`src/rtl/pop_sequencer.sv`:
```
// Pulsed-optical-pumping sequencer: pump / MW / probe / sample gate generator with
// run-time pi/2 and free-precession adjustment. Define POP_SEQ_COUNT_EN to add seq_count.
module pop_sequencer #(
  parameter int unsigned WIDTH         = 16,
  parameter int unsigned PUMP_LEN      = 2000,
  parameter int unsigned DEAD_LEN      = 25,
  parameter int unsigned PIE_DEFAULT   = 10,
  parameter int unsigned FREE_DEFAULT  = 250,
  parameter int unsigned PROBE_LEN     = 500,
  parameter int unsigned SAMPLE_OFFSET = 50,
  parameter int unsigned SAMPLE_LEN    = 400,
  parameter int unsigned STEP          = 1,
  parameter int unsigned MIN_LEN       = 1,
  parameter int unsigned MAX_LEN       = 4000
) (
  input  logic             clock_2_5M,
  input  logic             load_defaults,
  input  logic             ramsey_mode,
  input  logic             pieovertwo_plus,
  input  logic             pieovertwo_minus,
  input  logic             freeprecess_plus,
  input  logic             freeprecess_minus,
  output logic             pump,
  output logic             probe,
  output logic             MW,
  output logic             sample,
  output logic             seq_start,
  output logic [WIDTH-1:0] pie_len,
  output logic [WIDTH-1:0] free_len
`ifdef POP_SEQ_COUNT_EN
  ,
  output logic [WIDTH-1:0] seq_count
`endif
);

  typedef logic [WIDTH-1:0] len_t;
  typedef logic [WIDTH:0]   ext_t;
  typedef enum logic [2:0] {StPump, StDead1, StMw1, StFree, StMw2, StDead2, StProbe} state_t;

  localparam int unsigned SampEndInt = (SAMPLE_OFFSET + SAMPLE_LEN < PROBE_LEN) ?
                                       SAMPLE_OFFSET + SAMPLE_LEN : PROBE_LEN;
  localparam len_t PumpLen   = len_t'(PUMP_LEN);
  localparam len_t DeadLen   = len_t'(DEAD_LEN);
  localparam len_t ProbeLen  = len_t'(PROBE_LEN);
  localparam len_t SampStart = len_t'(SAMPLE_OFFSET);
  localparam len_t SampEnd   = len_t'(SampEndInt);
  localparam len_t PieDef    = len_t'(PIE_DEFAULT);
  localparam len_t FreeDef   = len_t'(FREE_DEFAULT);
  localparam len_t One       = len_t'(1);
  localparam ext_t StepX     = ext_t'(STEP);
  localparam ext_t MinX      = ext_t'(MIN_LEN);
  localparam ext_t MaxX      = ext_t'(MAX_LEN);

  // One extra bit keeps the saturating add/subtract free of wrap-around.
  function automatic len_t adjust(len_t cur, logic up, logic dn);
    ext_t cur_x;
    ext_t res;
    cur_x = {1'b0, cur};
    res   = cur_x;
    if (up && !dn) begin
      res = cur_x + StepX;
      if (res > MaxX) res = MaxX;
    end else if (dn && !up) begin
      res = (cur_x < MinX + StepX) ? MinX : cur_x - StepX;
    end
    return res[WIDTH-1:0];
  endfunction

  state_t     state_q, state_d;
  len_t       cnt_q, cnt_d;
  len_t       phase_len;
  logic       phase_last;
  logic       seq_begin;
  len_t       pie_sh_q, pie_sh_d, free_sh_q, free_sh_d;
  len_t       pie_act_q, free_act_q;
  logic       ramsey_q;
  logic [3:0] btn, btn_q, btn_edge;
  logic       pump_q, probe_q, mw_q, sample_q, seq_start_q;

  assign btn       = {pieovertwo_plus, pieovertwo_minus, freeprecess_plus, freeprecess_minus};
  assign btn_edge  = btn & ~btn_q;
  assign pie_sh_d  = adjust(pie_sh_q, btn_edge[3], btn_edge[2]);
  assign free_sh_d = adjust(free_sh_q, btn_edge[1], btn_edge[0]);
  assign seq_begin = (state_q == StPump) && (cnt_q == '0);

  always_comb begin
    state_d   = state_q;
    phase_len = PumpLen;
    unique case (state_q)
      StPump:           phase_len = PumpLen;
      StDead1, StDead2: phase_len = DeadLen;
      StMw1, StMw2:     phase_len = pie_act_q;
      StFree:           phase_len = free_act_q;
      StProbe:          phase_len = ProbeLen;
      default:          phase_len = PumpLen;
    endcase
    phase_last = (cnt_q == phase_len - One);
    cnt_d      = phase_last ? '0 : cnt_q + One;
    if (phase_last) begin
      unique case (state_q)
        StPump:  state_d = StDead1;
        StDead1: state_d = StMw1;
        StMw1:   state_d = ramsey_q ? StFree : StDead2;
        StFree:  state_d = StMw2;
        StMw2:   state_d = StDead2;
        StDead2: state_d = StProbe;
        default: state_d = StPump;
      endcase
    end
  end

  always_ff @(posedge clock_2_5M) begin
    if (load_defaults) begin
      state_q <= StPump;
      cnt_q   <= '0;
    end else begin
      state_q <= state_d;
      cnt_q   <= cnt_d;
    end
  end

  // Gates are decoded from the current state, so they lag it by exactly one clock.
  always_ff @(posedge clock_2_5M) begin
    if (load_defaults) begin
      pie_sh_q    <= PieDef;
      free_sh_q   <= FreeDef;
      pie_act_q   <= PieDef;
      free_act_q  <= FreeDef;
      ramsey_q    <= 1'b1;
      btn_q       <= '0;
      pump_q      <= 1'b0;
      probe_q     <= 1'b0;
      mw_q        <= 1'b0;
      sample_q    <= 1'b0;
      seq_start_q <= 1'b0;
    end else begin
      pie_sh_q    <= pie_sh_d;
      free_sh_q   <= free_sh_d;
      btn_q       <= btn;
      if (seq_begin) begin
        pie_act_q  <= pie_sh_q;
        free_act_q <= free_sh_q;
        ramsey_q   <= ramsey_mode;
      end
      pump_q      <= (state_q == StPump);
      probe_q     <= (state_q == StProbe);
      mw_q        <= (state_q == StMw1) || (state_q == StMw2);
      sample_q    <= (state_q == StProbe) && (cnt_q >= SampStart) && (cnt_q < SampEnd);
      seq_start_q <= seq_begin;
    end
  end

`ifdef POP_SEQ_COUNT_EN
  len_t seq_cnt_q;

  always_ff @(posedge clock_2_5M) begin
    if (load_defaults) begin
      seq_cnt_q <= '0;
    end else if ((state_q == StProbe) && phase_last) begin
      seq_cnt_q <= seq_cnt_q + One;
    end
  end

  assign seq_count = seq_cnt_q;
`endif

  assign pump      = pump_q;
  assign probe     = probe_q;
  assign MW        = mw_q;
  assign sample    = sample_q;
  assign seq_start = seq_start_q;
  assign pie_len   = pie_sh_q;
  assign free_len  = free_sh_q;

endmodule

```
`config.mk`:
```
export PLATFORM = ihp-sg13g2
export DESIGN_NAME = pop_sequencer
export DESIGN_NICKNAME = d
export VERILOG_FILES = /design/src/rtl/pop_sequencer.sv
export SDC_FILE = /design/constraint.sdc
export NUM_CORES = 1
export LEC_CHECK = 0
export BUFFER_PORTS_ARGS = -buffer_cell sg13g2_buf_2
export CAP_MARGIN = 0
export CORE_MARGIN = 18
export CORE_UTILIZATION = 55
export DETAILED_ROUTE_END_ITERATION = 8
export PLACE_DENSITY_LB_ADDON = 0.25
export SLEW_MARGIN = 20
export SYNTH_ARGS = -nofsm -noshare
export SYNTH_HDL_FRONTEND = slang
export SYNTH_SLANG_ARGS = --single-unit
export TNS_END_PERCENT = 30
```
`constraint.sdc`:
```
create_clock -name clock_2_5M -period 2.4 [get_ports clock_2_5M]
set_input_delay 0.12 -clock clock_2_5M [delete_from_list [all_inputs] [get_ports clock_2_5M]]
set_output_delay 0.12 -clock clock_2_5M [all_outputs]
set_load 0.05 [all_outputs]
```
* Yosys cells after proc, flatten, opt, wreduce, memory -nomap -nowiden
Cells that the tools add are included.
** Word-level totals
- Register bits :: 93
- Input port bits :: 7
- Output and inout bits :: 37
- Word-level logic and storage cells :: 64
** Operators by class
- Bitwise gates (word level) :: 2
- Magnitude comparators :: 6
- Reductions and logical operators :: 19
- Equality and inequality tests :: 7
- Mux-type cells :: 11
- Add/sub/neg operators :: 6
** Operator list (count)
- $mux 16 :: 8
- $pmux 16 s4 :: 1
- $sub 16x1->16 const B :: 3
- $add 16x1->17 const B :: 2
- $gt 17x12->1 const B :: 2
- $lt 16x2->1 const B :: 2
- $pmux 3 s6 :: 1
- $add 16x1->16 const B :: 1
- $eq 16x16->1 :: 1
- $ge 16x6->1 const B :: 1
- $logic_not 16->1 :: 1
- $lt 16x9->1 const B :: 1
- $eq 3x3->1 const B :: 3
- $logic_and 1x1->1 :: 7
- $eq 3x2->1 const B :: 2
- $reduce_or 2->1 :: 3
- $and 4x4->4 :: 1
- $logic_not 1->1 :: 4
- $not 4->4 :: 1
- $reduce_bool 2->1 :: 2
- $eq 3x1->1 const B :: 1
- $logic_not 3->1 :: 1
- $mux 3 :: 1
- $logic_or 1x1->1 :: 1

* Longest topological paths before layout
Gate-level depths: netlist of the first run.
- Depth after elaboration :: 6
- Gate-level depth with buffers :: 17
- Depth with buffers taken out :: 10

* Worst setup path after synthesis of the first run
OpenSTA, ideal clock, no wires.
- Kind :: register to register
- From :: register state_q[0]
- To :: register cnt_q[13]
- Required time :: 2.281 ns
- Data arrival time :: 1.881 ns
- Path slack :: 0.401 ns
- Library setup time :: 0.119 ns
- Buffers on the path :: 7
- Stages on the path, launching flop included :: 18
- Period minus slack after synthesis :: 1.999 ns
- Cell sequence :: dfrbpq_1 buf_16 mux2_1 a22oi_1 buf_2 and3_1 buf_8 nand3_1 buf_4 nor4_2 mux2_1 a22oi_1 nand4_1 buf_4 nand2b_2 buf_8 buf_16 nor2_2
** Between the ends
- Word-level cells in the longest chain between the ends :: 6
- Elaborated cells on any way between the ends :: 12
- Those cells by class :: add/sub (1); eq/ne (7); mux (1); reduce/logical (3)
** RTL lines
- start, declared :: RTL line 69 : state_t state_q, state_d;
- start signal, assigned :: RTL line 114 : state_q <= StPump;
- start signal, assigned :: RTL line 117 : state_q <= state_d;
- $eq 3x2->1, or another cell as far along :: RTL line 89 : unique case (state_q)
- $reduce_or 2->1 :: RTL line 89
- $pmux 16 s4 * :: RTL line 89
- $sub 16x1->16 * :: RTL line 97 : phase_last = (cnt_q == phase_len - One);
- $eq 16x16->1 * :: RTL line 97
- $reduce_or 2->1 (no source line) *
- end signal, assigned :: RTL line 118 : cnt_q <= cnt_d;
- end, declared :: RTL line 70 : len_t cnt_q, cnt_d;
Mark *: on every way between the ends. The rest lies on a longest branch, timed or not.
A chain may end at the register's enable or synchronous reset.

* Worst setup path in the final report of the first run
- From :: register state_q[0]
- To :: register state_q[1]
** Between the ends
- Word-level cells in the longest chain between the ends :: 5
- Elaborated cells on any way between the ends :: 13
- Those cells by class :: add/sub (1); eq/ne (7); mux (2); reduce/logical (3)
** RTL lines (RTL line)
- $eq 3x2->1, or another cell as far along :: 89, 100
- $reduce_or 2->1 :: 89
- $pmux 16 s4 :: 89
- $sub 16x1->16 :: 97
- $eq 16x16->1 :: 97
Several ways; a longest one is shown, not always the timed one.

==> results_dict.tcl, run 1 <==
set metrics [dict create \
    powerDensity_nw_per_um2 305 \
    hold_viol 0 \
    grt_pass1_vias 6050 \
    synth_area_um2 11800 \
    path_clk_slew_ns 0.03 \
    violations "max-fanout violations" \
    leakage_nw 541 \
    start_util 0.561 \
    wl_per_cell_um 22.9 \
    path_max_fanout 7 \
    port_buffers 43 \
    path_common_cell "buf_1" \
    worstMarginPinSlew_ns 0.364 \
    irDropWorstVdd_mv 5.21 \
    yosys_register_bits 93 \
    yosys_warnings 1 \
    drv_slew 0 \
    drv_fanout 1 \
    cts_tree "built" \
    cp_top_family "simple AND/OR/NAND/NOR gates" \
    crit_path_start_kind "flop" \
    vias_per_cell 6.25 \
    cts-root-buf "buf_8" \
    synthCells 824 \
    drive_gt1_frac 0.0969 \
    gp_congestion 0.510 \
    nFillCells 1101 \
    cts_buffers 17 \
    die_width_um 182 \
    fin_nets 986 \
    slowest_stage "or4_1" \
    wl_um 22500 \
    end_kind "flop" \
    coreArea_um2 21000 \
    rows 38 \
    antenna_found_initial 0 \
    hpwlAfterDp_um 17500 \
    wl_metal4_um 1030 \
    path_cells "buf_1 > buf_1 > a21oi_1 > a21o_1 > or4_1 > nor4_2 > mux2_1 > a22oi_1 > nand4_1 > buf_2 > or3_1 > a21oi_2" \
    worstSkewPairLatency_ns 0.30 \
    status "finished, violations left" \
    finalSetupViolCount 0 \
    fin_skew_ns 0.0105 \
    dr.pass1.iters 5 \
    cp.buffers_inverters 3 \
    crit_type "reg2reg" \
    slowest_delay_ns 0.24 \
    die_h_um 182 \
    fin_util 0.639 \
    setup_slack_ns 0.163 \
    h-tree-depth 4 \
    cp_data_required_time_ns 2.57 \
    io_pins 44 \
    maxSlewHeadroom 0.855 \
    dp_worst_setup_slack_ns 0.0249 \
    fin_crit_ns 2.24 \
    dieArea_um2 33200 \
    ctsLongestPathBuffers 2 \
    fin_crit_sh 0.932 \
    vias 6123 \
    synth_cell_types 40 \
    cp_data_arrival_time_ns 2.41 \
    syn_area_per_cell_um2 14.3 \
    n_antenna_cell 0 \
    hold_class "in2reg" \
    dr_wl_metal3_um 9670 \
    clock_sinks 93 \
    grt_usage 0.0938 \
    areaGrowthSynthToFinish_pct 13.9 \
    detail-route-antenna-nets 0 \
    initialDrtViolationCount 461 \
    ys_seq_area_frac 0.387 \
    fmax_mhz 447 \
    wl_metal2_um 11800 \
    tapCellCount 0 \
    grt-ovfl-total 0 \
    maxCapViolations 0 \
    grt_max_degree 17 \
    drc 0 \
    grt_first_pass_wirelength_um 37200 \
]
## Yosys cell counts
| cell type | number | area (µm²) |
|---|---|---|
| nand4_1 | 10 | 109 |
| mux2_1 | 19 | 345 |
| nor2b_2 | 3 | 38.1 |
| xnor2_1 | 16 | 232 |
| mux4_1 | 2 | 76.2 |
| inv_1 | 27 | 147 |
| nor3_2 | 1 | 16.3 |
| buf_4 | 5 | 72.6 |
| nand3b_1 | 7 | 88.9 |
| nor3_1 | 18 | 163 |
| nor2_2 | 11 | 120 |
| buf_16 | 3 | 136 |
| nor4_1 | 12 | 131 |
| buf_2 | 9 | 81.6 |
| and2_1 | 17 | 154 |
| and4_1 | 8 | 116 |
| xor2_1 | 11 | 160 |
| buf_1 | 60 | 435 |
| nor4_2 | 2 | 43.5 |
| buf_8 | 7 | 165 |
| inv_2 | 1 | 7.26 |
| nor2b_1 | 23 | 209 |
| or2_2 | 1 | 10.9 |
| or3_1 | 12 | 152 |
| dfrbpq_1 | 93 | 4560 |
| nand2_1 | 124 | 900 |
| or2_1 | 18 | 163 |
| tiehi | 1 | 7.26 |
| a21oi_2 | 1 | 14.5 |
| nor2_1 | 44 | 319 |
| a21oi_1 | 74 | 671 |
| o21ai_1 | 63 | 572 |
| a22oi_1 | 29 | 315 |
| or4_1 | 5 | 72.6 |
| nand2b_1 | 22 | 200 |
| nand3_1 | 27 | 245 |
| a21o_1 | 9 | 114 |
| and3_1 | 10 | 127 |
| a221oi_1 | 18 | 261 |
| nand2b_2 | 1 | 14.5 |
## worst paths after layout
| kind | start | endpoint | slack (ns) | cells after the start |
|---|---|---|---|---|
| worst min-delay path | ramsey_mode | ramsey_q$_SDFFE_PP1P_ | 0.09 | 3 |
| worst min register to register | free_act_q[2]$_SDFFE_PP0P_ | free_act_q[2]$_SDFFE_PP0P_ | 0.30 | 2 |
| worst max register to register | state_q[0]$_SDFFE_PP0P_ | state_q[1]$_SDFFE_PP0P_ | 0.16 | 12 |
| worst max-delay path | state_q[0]$_SDFFE_PP0P_ | state_q[1]$_SDFFE_PP0P_ | 0.16 | 12 |
## logic make-up (layout without fill, tap and decap cells)
| family | after synthesis | count (layout) | share of synthesized area |
|---|---|---|---|
| xor+xnor | 27 | 27 | 0.0333 |
| compound gates | 194 | 194 | 0.166 |
| mux | 21 | 21 | 0.0358 |
| buf+inv | 112 | 176 | 0.0889 |
| flops | 93 | 93 | 0.387 |
| simple gates | 376 | 376 | 0.288 |
| other cells | 1 | 93 | 0.000617 |
## report_power, final
group / internal [W] / switching [W]
clock network: 0.00100 / 0.000471
registers: 0.00215 / 0.0000413
logic: 0.000143 / 0.000279
total: 0.00329 / 0.000792
## cell type report
cell class / instances / area [µm²] / share of cell area
sequential: 93 / 4560 / 0.340
timing repair buffer: 128 / 1090 / 0.0810
tie: 93 / 675 / 0.0504
clock inverter: 3 / 16.3 / 0.00122
clock buffer: 17 / 749 / 0.0559
multi-input combinational: 618 / 6160 / 0.460
inverter: 28 / 154 / 0.0115
## sequential cells by signal, indices dropped and copies added (netlist names)
name        cells
pie_len        16
pump            1
sample          1
state_q         3
cnt_q          16
ramsey_q        1
probe           1
pie_act_q      16
btn_q           4
MW              1
free_len       16
free_act_q     16
seq_start       1
## cell usage in the layout (no fill, tap or decap), drive strengths merged, types with 7 or more instances in the layout
cell type and count:
xor2 11, o21ai 63, mux2 19, or3 12, a22oi 29, nor4 14
xnor2 16, nor2 55, buf 140, a21o 9, and3 10, nor3 19
nand2 124, dfrbpq 93, nand2b 23, nand3b 7, nand3 27, and2 17
nor2b 26, a221oi 18, tiehi 93, nand4 10, and4 8, inv 31
a21oi 75, or2 19
## timing repair
item	CTS	global route
endpoints found under the hold margin	5	0
hold buffers	5	0
resized for setup	0	16
setup buffers	0	5
setup endpoints to repair	0	16
## metal layers
| metal | vias up | GRT usage | part of all wire |
|---|---|---|---|
| Metal5 | - | 0 | 0.00040 |
| Metal4 | 2 | 0.00163 | 0.046 |
| Metal3 | 213 | 0.144 | 0.43 |
| Metal2 | 2771 | 0.242 | 0.52 |
| Metal1 | 3137 | - | - |
## worst min-delay path, stage by stage
cell and delay (ns):
buf_2 0.05, mux2_1 0.09, or2_1 0.07
## through the flow
step           total power, W  setup TNS (ns)  cell area, µm²  hold slack (ns)  cells
6_report              0.00408               0           13400           0.0868    980
5_1_grt               0.00423        -0.00757           13400           0.0617    980
2_1_floorplan         0.00251               0           12400            0.210    916
3_5_place_dp          0.00262               0           12500            0.285    950
3_3_place_gp          0.00261               0           12500            0.281    950
4_1_cts               0.00411               0           13300           0.0689    975
Note: power is estimated with default switching activity, not from simulation.
==> run 2, diff against run 1 <==
--- a/config.mk
+++ b/config.mk
@@ -8,7 +8,7 @@
 export BUFFER_PORTS_ARGS = -buffer_cell sg13g2_buf_2
 export CAP_MARGIN = 0
 export CORE_MARGIN = 18
-export CORE_UTILIZATION = 55
+export CORE_UTILIZATION = 45
 export DETAILED_ROUTE_END_ITERATION = 8
 export PLACE_DENSITY_LB_ADDON = 0.25
 export SLEW_MARGIN = 20
==> run 2 against run 1 <==
Effect of this change:
- the flow still finishes with violations (max-fanout violations)
- sequential power about the same
- non-clock buffer count is 4 lower
- global-route usage fell by 1.6 points
- hold slack got worse by 0.013 ns
- via count fell by 4.6%
- clock skew fell by 0.0011 ns
- power about the same
- clock power about the same
- die area up 18%
- critical path depth grew 2
- combinational power is essentially flat
- register-to-register slack worse by 0.06 ns
==> results_dict.tcl, run 2 (same netlist as run 1, synthesis figures left out) <==
set metrics [dict create \
    status "finished, violations left" \
    violations "max-fanout violations" \
    antenna_found_initial 0 \
    path_clk_slew_ns 0.03 \
    gp_congestion 0.477 \
    hold_viol 0 \
    fin_crit_sh 0.957 \
    path_cells "buf_2 > buf_1 > nor2b_1 > a21oi_1 > a21o_1 > or4_1 > nor4_2 > mux2_1 > a22oi_1 > nand4_1 > buf_2 > nand2b_2 > buf_2 > nor2_2" \
    min_from "load_defaults" \
    die_h_um 198 \
    vias 5843 \
    most-common-layout-cells "nand2_1, dfrbpq_1, tiehi" \
    fin_setup_tns_ns 0 \
    powerDensity_nw_per_um2 306 \
    die_width_um 198 \
    cp.buffers_inverters 4 \
    grt_usage 0.0773 \
    detail-route-antenna-nets 0 \
    fin_nets 982 \
    instances_no_fill 976 \
    port_buffers 43 \
    ctsLongestPathBuffers 2 \
    tapCellCount 0 \
    path_max_fanout 8 \
    cp_data_required_time_ns 2.58 \
    maxSlewHeadroom 0.795 \
    cts_tree "built" \
    fin_skew_ns 0.00939 \
    grt_max_degree 17 \
    final_common_cell "nand2_1" \
    slowest_delay_ns 0.28 \
    hpwlAfterDp_um 17300 \
    rr_startpoint "state_q[1]$_SDFFE_PP0P_" \
    start_util 0.459 \
    dp.cells 950 \
    clock_sinks 93 \
    coreArea_um2 25600 \
    rows 42 \
    n_antenna_cell 0 \
    hold_class "in2reg" \
    areaGrowthSynthToFinish_pct 13.4 \
    finalSetupViolCount 0 \
    fin_crit_ns 2.30 \
    drv_slew 0 \
    path_common_cell "buf_2" \
    end_kind "flop" \
    slowest_stage "or4_1" \
    wl_um 22100 \
    rsz0062_at_grt "no" \
    dieArea_um2 39100 \
    setup_slack_ns 0.103 \
    dp_worst_setup_slack_ns 0.0526 \
    crit_type "reg2reg" \
    drv_fanout 1 \
    cts-root-buf "buf_8" \
    cp_top_family "simple AND/OR/NAND/NOR gates" \
    grt-ovfl-total 0 \
    worstSkewPairLatency_ns 0.30 \
    worstMarginPinSlew_ns 0.514 \
    cp-startpoint "state_q[1]$_SDFFE_PP0P_" \
    fmax_mhz 435 \
    cts_buffers 17 \
    grt_first_pass_wirelength_um 35700 \
    grt_pass1_vias 5786 \
    maxCapViolations 0 \
    dr.pass1.iters 4 \
    drc 0 \
    cp_data_arrival_time_ns 2.48 \
    leakage_nw 822 \
    wl_per_cell_um 22.6 \
    h-tree-depth 4 \
    crit_path_start_kind "flop" \
    vias_per_cell 5.99 \
    drive_gt1_frac 0.0912 \
    io_pins 44 \
    irDropWorstVdd_mv 21.6 \
    initialDrtViolationCount 349 \
]
-- run 2: changes by cell type in the layout (fill, tap and decap cells not counted), moves of 2 or more --
cell,before,now
buf_1,71,69
and3_1,8,10
dfrbpq_2,2,0
dfrbpq_1,91,93
buf_4,3,1
and3_2,2,0
-- run 2: routing by layer --
metal,GRT usage,vias up,routed length (µm)
Metal1,-,3123,-
Metal2,0.190,2590,11600
Metal3,0.126,127,9840
Metal4,0,3,614
Metal5,0,-,35
-- run 2: where the power goes --
group | total (W) | switching (W) | internal [W]
logic | 0.000419 | 0.000276 | 0.000143
clock network | 0.00148 | 0.000479 | 0.00100
registers | 0.00219 | 0.0000403 | 0.00214
total | 0.00409 | 0.000795 | 0.00329
-- run 2: final cells by class --
class | instances | area [µm²]
Fill cell | 1509 | 12300
Multi-Input combinational cell | 618 | 6150
Sequential cell | 93 | 4560
Timing Repair Buffer | 124 | 1030
Clock buffer | 17 | 749
Tie cell | 93 | 675
Inverter | 28 | 154
Clock inverter | 3 | 16.3
-- run 2: per-stage QoR --
stage	power [W]	util	area [µm²]	hold WS [ns]
6_report	0.00409	0.521	13300	0.0742
3_3_place_gp	0.00262	0.487	12500	0.281
4_1_cts	0.00411	0.520	13300	0.0470
5_1_grt	0.00423	0.521	13300	0.0479
2_1_floorplan	0.00251	-	12400	0.210
3_5_place_dp	0.00262	0.487	12500	0.284
-- run 2: path summary, 6_finish.rpt --
kind	end	slack, ns	cells after the start
min	free_act_q[3]$_SDFFE_PP1P_	0.07	2
min reg2reg	free_act_q[8]$_SDFFE_PP0P_	0.30	2
max reg2reg	cnt_q[15]$_SDFF_PP0_	0.10	14
max	cnt_q[15]$_SDFF_PP0_	0.10	14
-- run 2: what timing repair did --
action / in CTS / in global routing
resized for setup: 0 / 4
setup buffers: 0 / 2
setup endpoints to repair: 0 / 19
endpoints found under the hold margin: 4 / 0
hold buffers: 4 / 0
==> run 3, diff against run 2 <==
--- a/config.mk
+++ b/config.mk
@@ -7,6 +7,7 @@
 export LEC_CHECK = 0
 export BUFFER_PORTS_ARGS = -buffer_cell sg13g2_buf_2
 export CAP_MARGIN = 0
+export CORE_ASPECT_RATIO = 0.75
 export CORE_MARGIN = 18
 export CORE_UTILIZATION = 45
 export DETAILED_ROUTE_END_ITERATION = 8
==> run 3 against run 2 <==
Effect of this change:
- the run still ends with max-fanout violations unresolved
- power grew 0.25%
- setup slack worse by 0.011 ns
- via count increased by 0.36%
- count of clock-buffer cells in the layout unchanged
- critical path type unchanged
- sequential share of layout area is 0.22 points lower
- design area increased by 0.64%
==> results_dict.tcl, run 3 (same netlist as run 1, synthesis figures left out) <==
set metrics [dict create \
    areaGrowthSynthToFinish_pct 14.1 \
    end_kind "flop" \
    fin_util 0.530 \
    coreArea_um2 25300 \
    vias 5864 \
    final_common_cell "nand2_1" \
    dp_worst_setup_slack_ns 0.0153 \
    grt_usage 0.0818 \
    grt_first_pass_wirelength_um 38200 \
    dr_wl_metal3_um 11200 \
    start_util 0.464 \
    drv_slew 0 \
    drc 0 \
    dieArea_um2 39200 \
    fin_crit_ns 2.31 \
    fin_nets 988 \
    powerDensity_nw_per_um2 305 \
    pwr-share-seq 0.535 \
    grt-ovfl-total 0 \
    hpwlAfterDp_um 18200 \
    cts_tree "built" \
    most-common-layout-cells "nand2_1, dfrbpq_1, tiehi" \
    ff_latch_area_um2 4560 \
    hold-path-cell-count 3 \
    port_buffers 43 \
    comb_power_share 0.103 \
    hold_viol 0 \
    path_clk_slew_ns 0.03 \
    r2r_end "state_q[1]$_SDFFE_PP0P_" \
    detail-route-antenna-nets 0 \
    fin_skew_ns 0.0130 \
    hold_class "in2reg" \
    maxSlewHeadroom 0.869 \
    wl_per_cell_um 23.7 \
    wl_metal4_um 601 \
    wl_metal2_um 11500 \
    fin_crit_sh 0.962 \
    setup_slack_ns 0.0920 \
    antenna_found_initial 0 \
    multi_input_area_um2 6160 \
    rr_startpoint "state_q[0]$_SDFFE_PP0P_" \
    worstMarginPinSlew_ns 0.328 \
    fin_setup_tns_ns 0 \
    leakage_nw 801 \
    p_switching_w 0.000804 \
    total_power_w 0.00410 \
    switching_share 0.196 \
    hold_slack_ns 0.0677 \
    violations "max-fanout violations" \
    vias_per_cell 5.97 \
    die_h_um 176 \
    ff2ff_path_depth 13 \
    cts-root-buf "buf_8" \
    crit_type "reg2reg" \
    initialDrtViolationCount 423 \
    clock_sinks 93 \
    drv_fanout 1 \
    path_max_fanout 8 \
    die_width_um 223 \
    cts_buffers 17 \
    gp_congestion 0.505 \
    wl_um 23300 \
    grt_pass1_vias 6021 \
    rows 36 \
    min_from "ramsey_mode" \
    io_pins 44 \
    cp_data_required_time_ns 2.58 \
    nFillCells 1497 \
    status "finished, violations left" \
    irDropWorstVdd_mv 5.92 \
    maxCapViolations 0 \
    regToRegSetupSlack_ns 0.09 \
    tapCellCount 0 \
    h-tree-depth 4 \
    drive_gt1_frac 0.0998 \
    dr.pass1.iters 5 \
    grt_max_degree 17 \
    cp_data_arrival_time_ns 2.49 \
    p_int_w 0.00329 \
    hold_path_end "ramsey_q$_SDFFE_PP1P_" \
    clkPwrFrac 0.362 \
    fmax_mhz 433 \
    finalSetupViolCount 0 \
    crit_path_start_kind "flop" \
    worstSkewPairLatency_ns 0.30 \
    n_antenna_cell 0 \
    ctsLongestPathBuffers 2 \
]
run 3: power by group through the flow:
stage               logic, W  registers (W)  clock network, W
detailed placement  0.000414        0.00221                 0
global placement    0.000412        0.00221                 0
CTS                 0.000421        0.00219           0.00152
finish              0.000422        0.00219           0.00148
global route        0.000469        0.00220           0.00158
floorplan           0.000273        0.00224                 0
run 3: layer usage:
| layer | global-route usage | vias up | share of wire |
|---|---|---|---|
| Metal1 | - | 3130 | - |
| Metal3 | 0.142 | 132 | 0.48 |
| Metal5 | 0 | - | 0 |
| Metal4 | 0.000666 | 0 | 0.026 |
| Metal2 | 0.188 | 2602 | 0.49 |
run 3: what timing repair did:
item	in CTS	in global routing
gates resized for setup	3	7
setup buffers	2	7
hold endpoints to repair	5	0
pin swaps	2	6
cloned	0	0
hold buffers	5	0
endpoints found under the setup margin	10	18
run 3: final cells by class:
type,instances,area share
clock inverter,3,0.00122
tie,93,0.0503
inverter,28,0.0116
timing repair buffer,130,0.0830
sequential,93,0.339
multi-input combinational,618,0.459
clock buffer,17,0.0558
run 3: worst max-delay path by stage:
stage	slack, ns	endpoint	start
detailed placement	0.02	cnt_q[4]$_SDFF_PP0_	state_q[0]$_SDFFE_PP0P_
finish	0.09	state_q[1]$_SDFFE_PP0P_	state_q[0]$_SDFFE_PP0P_
global route	-0.03	state_q[0]$_SDFFE_PP0P_	state_q[0]$_SDFFE_PP0P_
floorplan	0.40	cnt_q[13]$_SDFF_PP0_	state_q[0]$_SDFFE_PP0P_
CTS	0.03	cnt_q[4]$_SDFF_PP0_	state_q[0]$_SDFFE_PP0P_
global placement	0.08	cnt_q[1]$_SDFF_PP0_	state_q[1]$_SDFFE_PP0P_
run 3: metrics by stage:
| step | area [µm²] | std cells |
|---|---|---|
| 2_1_floorplan | 12400 | 916 |
| 3_3_place_gp | 12500 | 949 |
| 3_5_place_dp | 12500 | 949 |
| 4_1_cts | 13400 | 976 |
| 5_1_grt | 13400 | 982 |
| 6_report | 13400 | 982 |
run 3: critical path, cell delays in order (launching register included):
cell      delay [ns]
dfrbpq_1        0.20
buf_1           0.15
buf_1           0.16
a21o_1          0.15
a22oi_1         0.18
nand3_1         0.11
buf_2           0.12
nor4_2          0.21
mux2_1          0.21
a22oi_1         0.12
nand4_1         0.21
buf_4           0.15
or3_1           0.14
a21oi_2         0.06
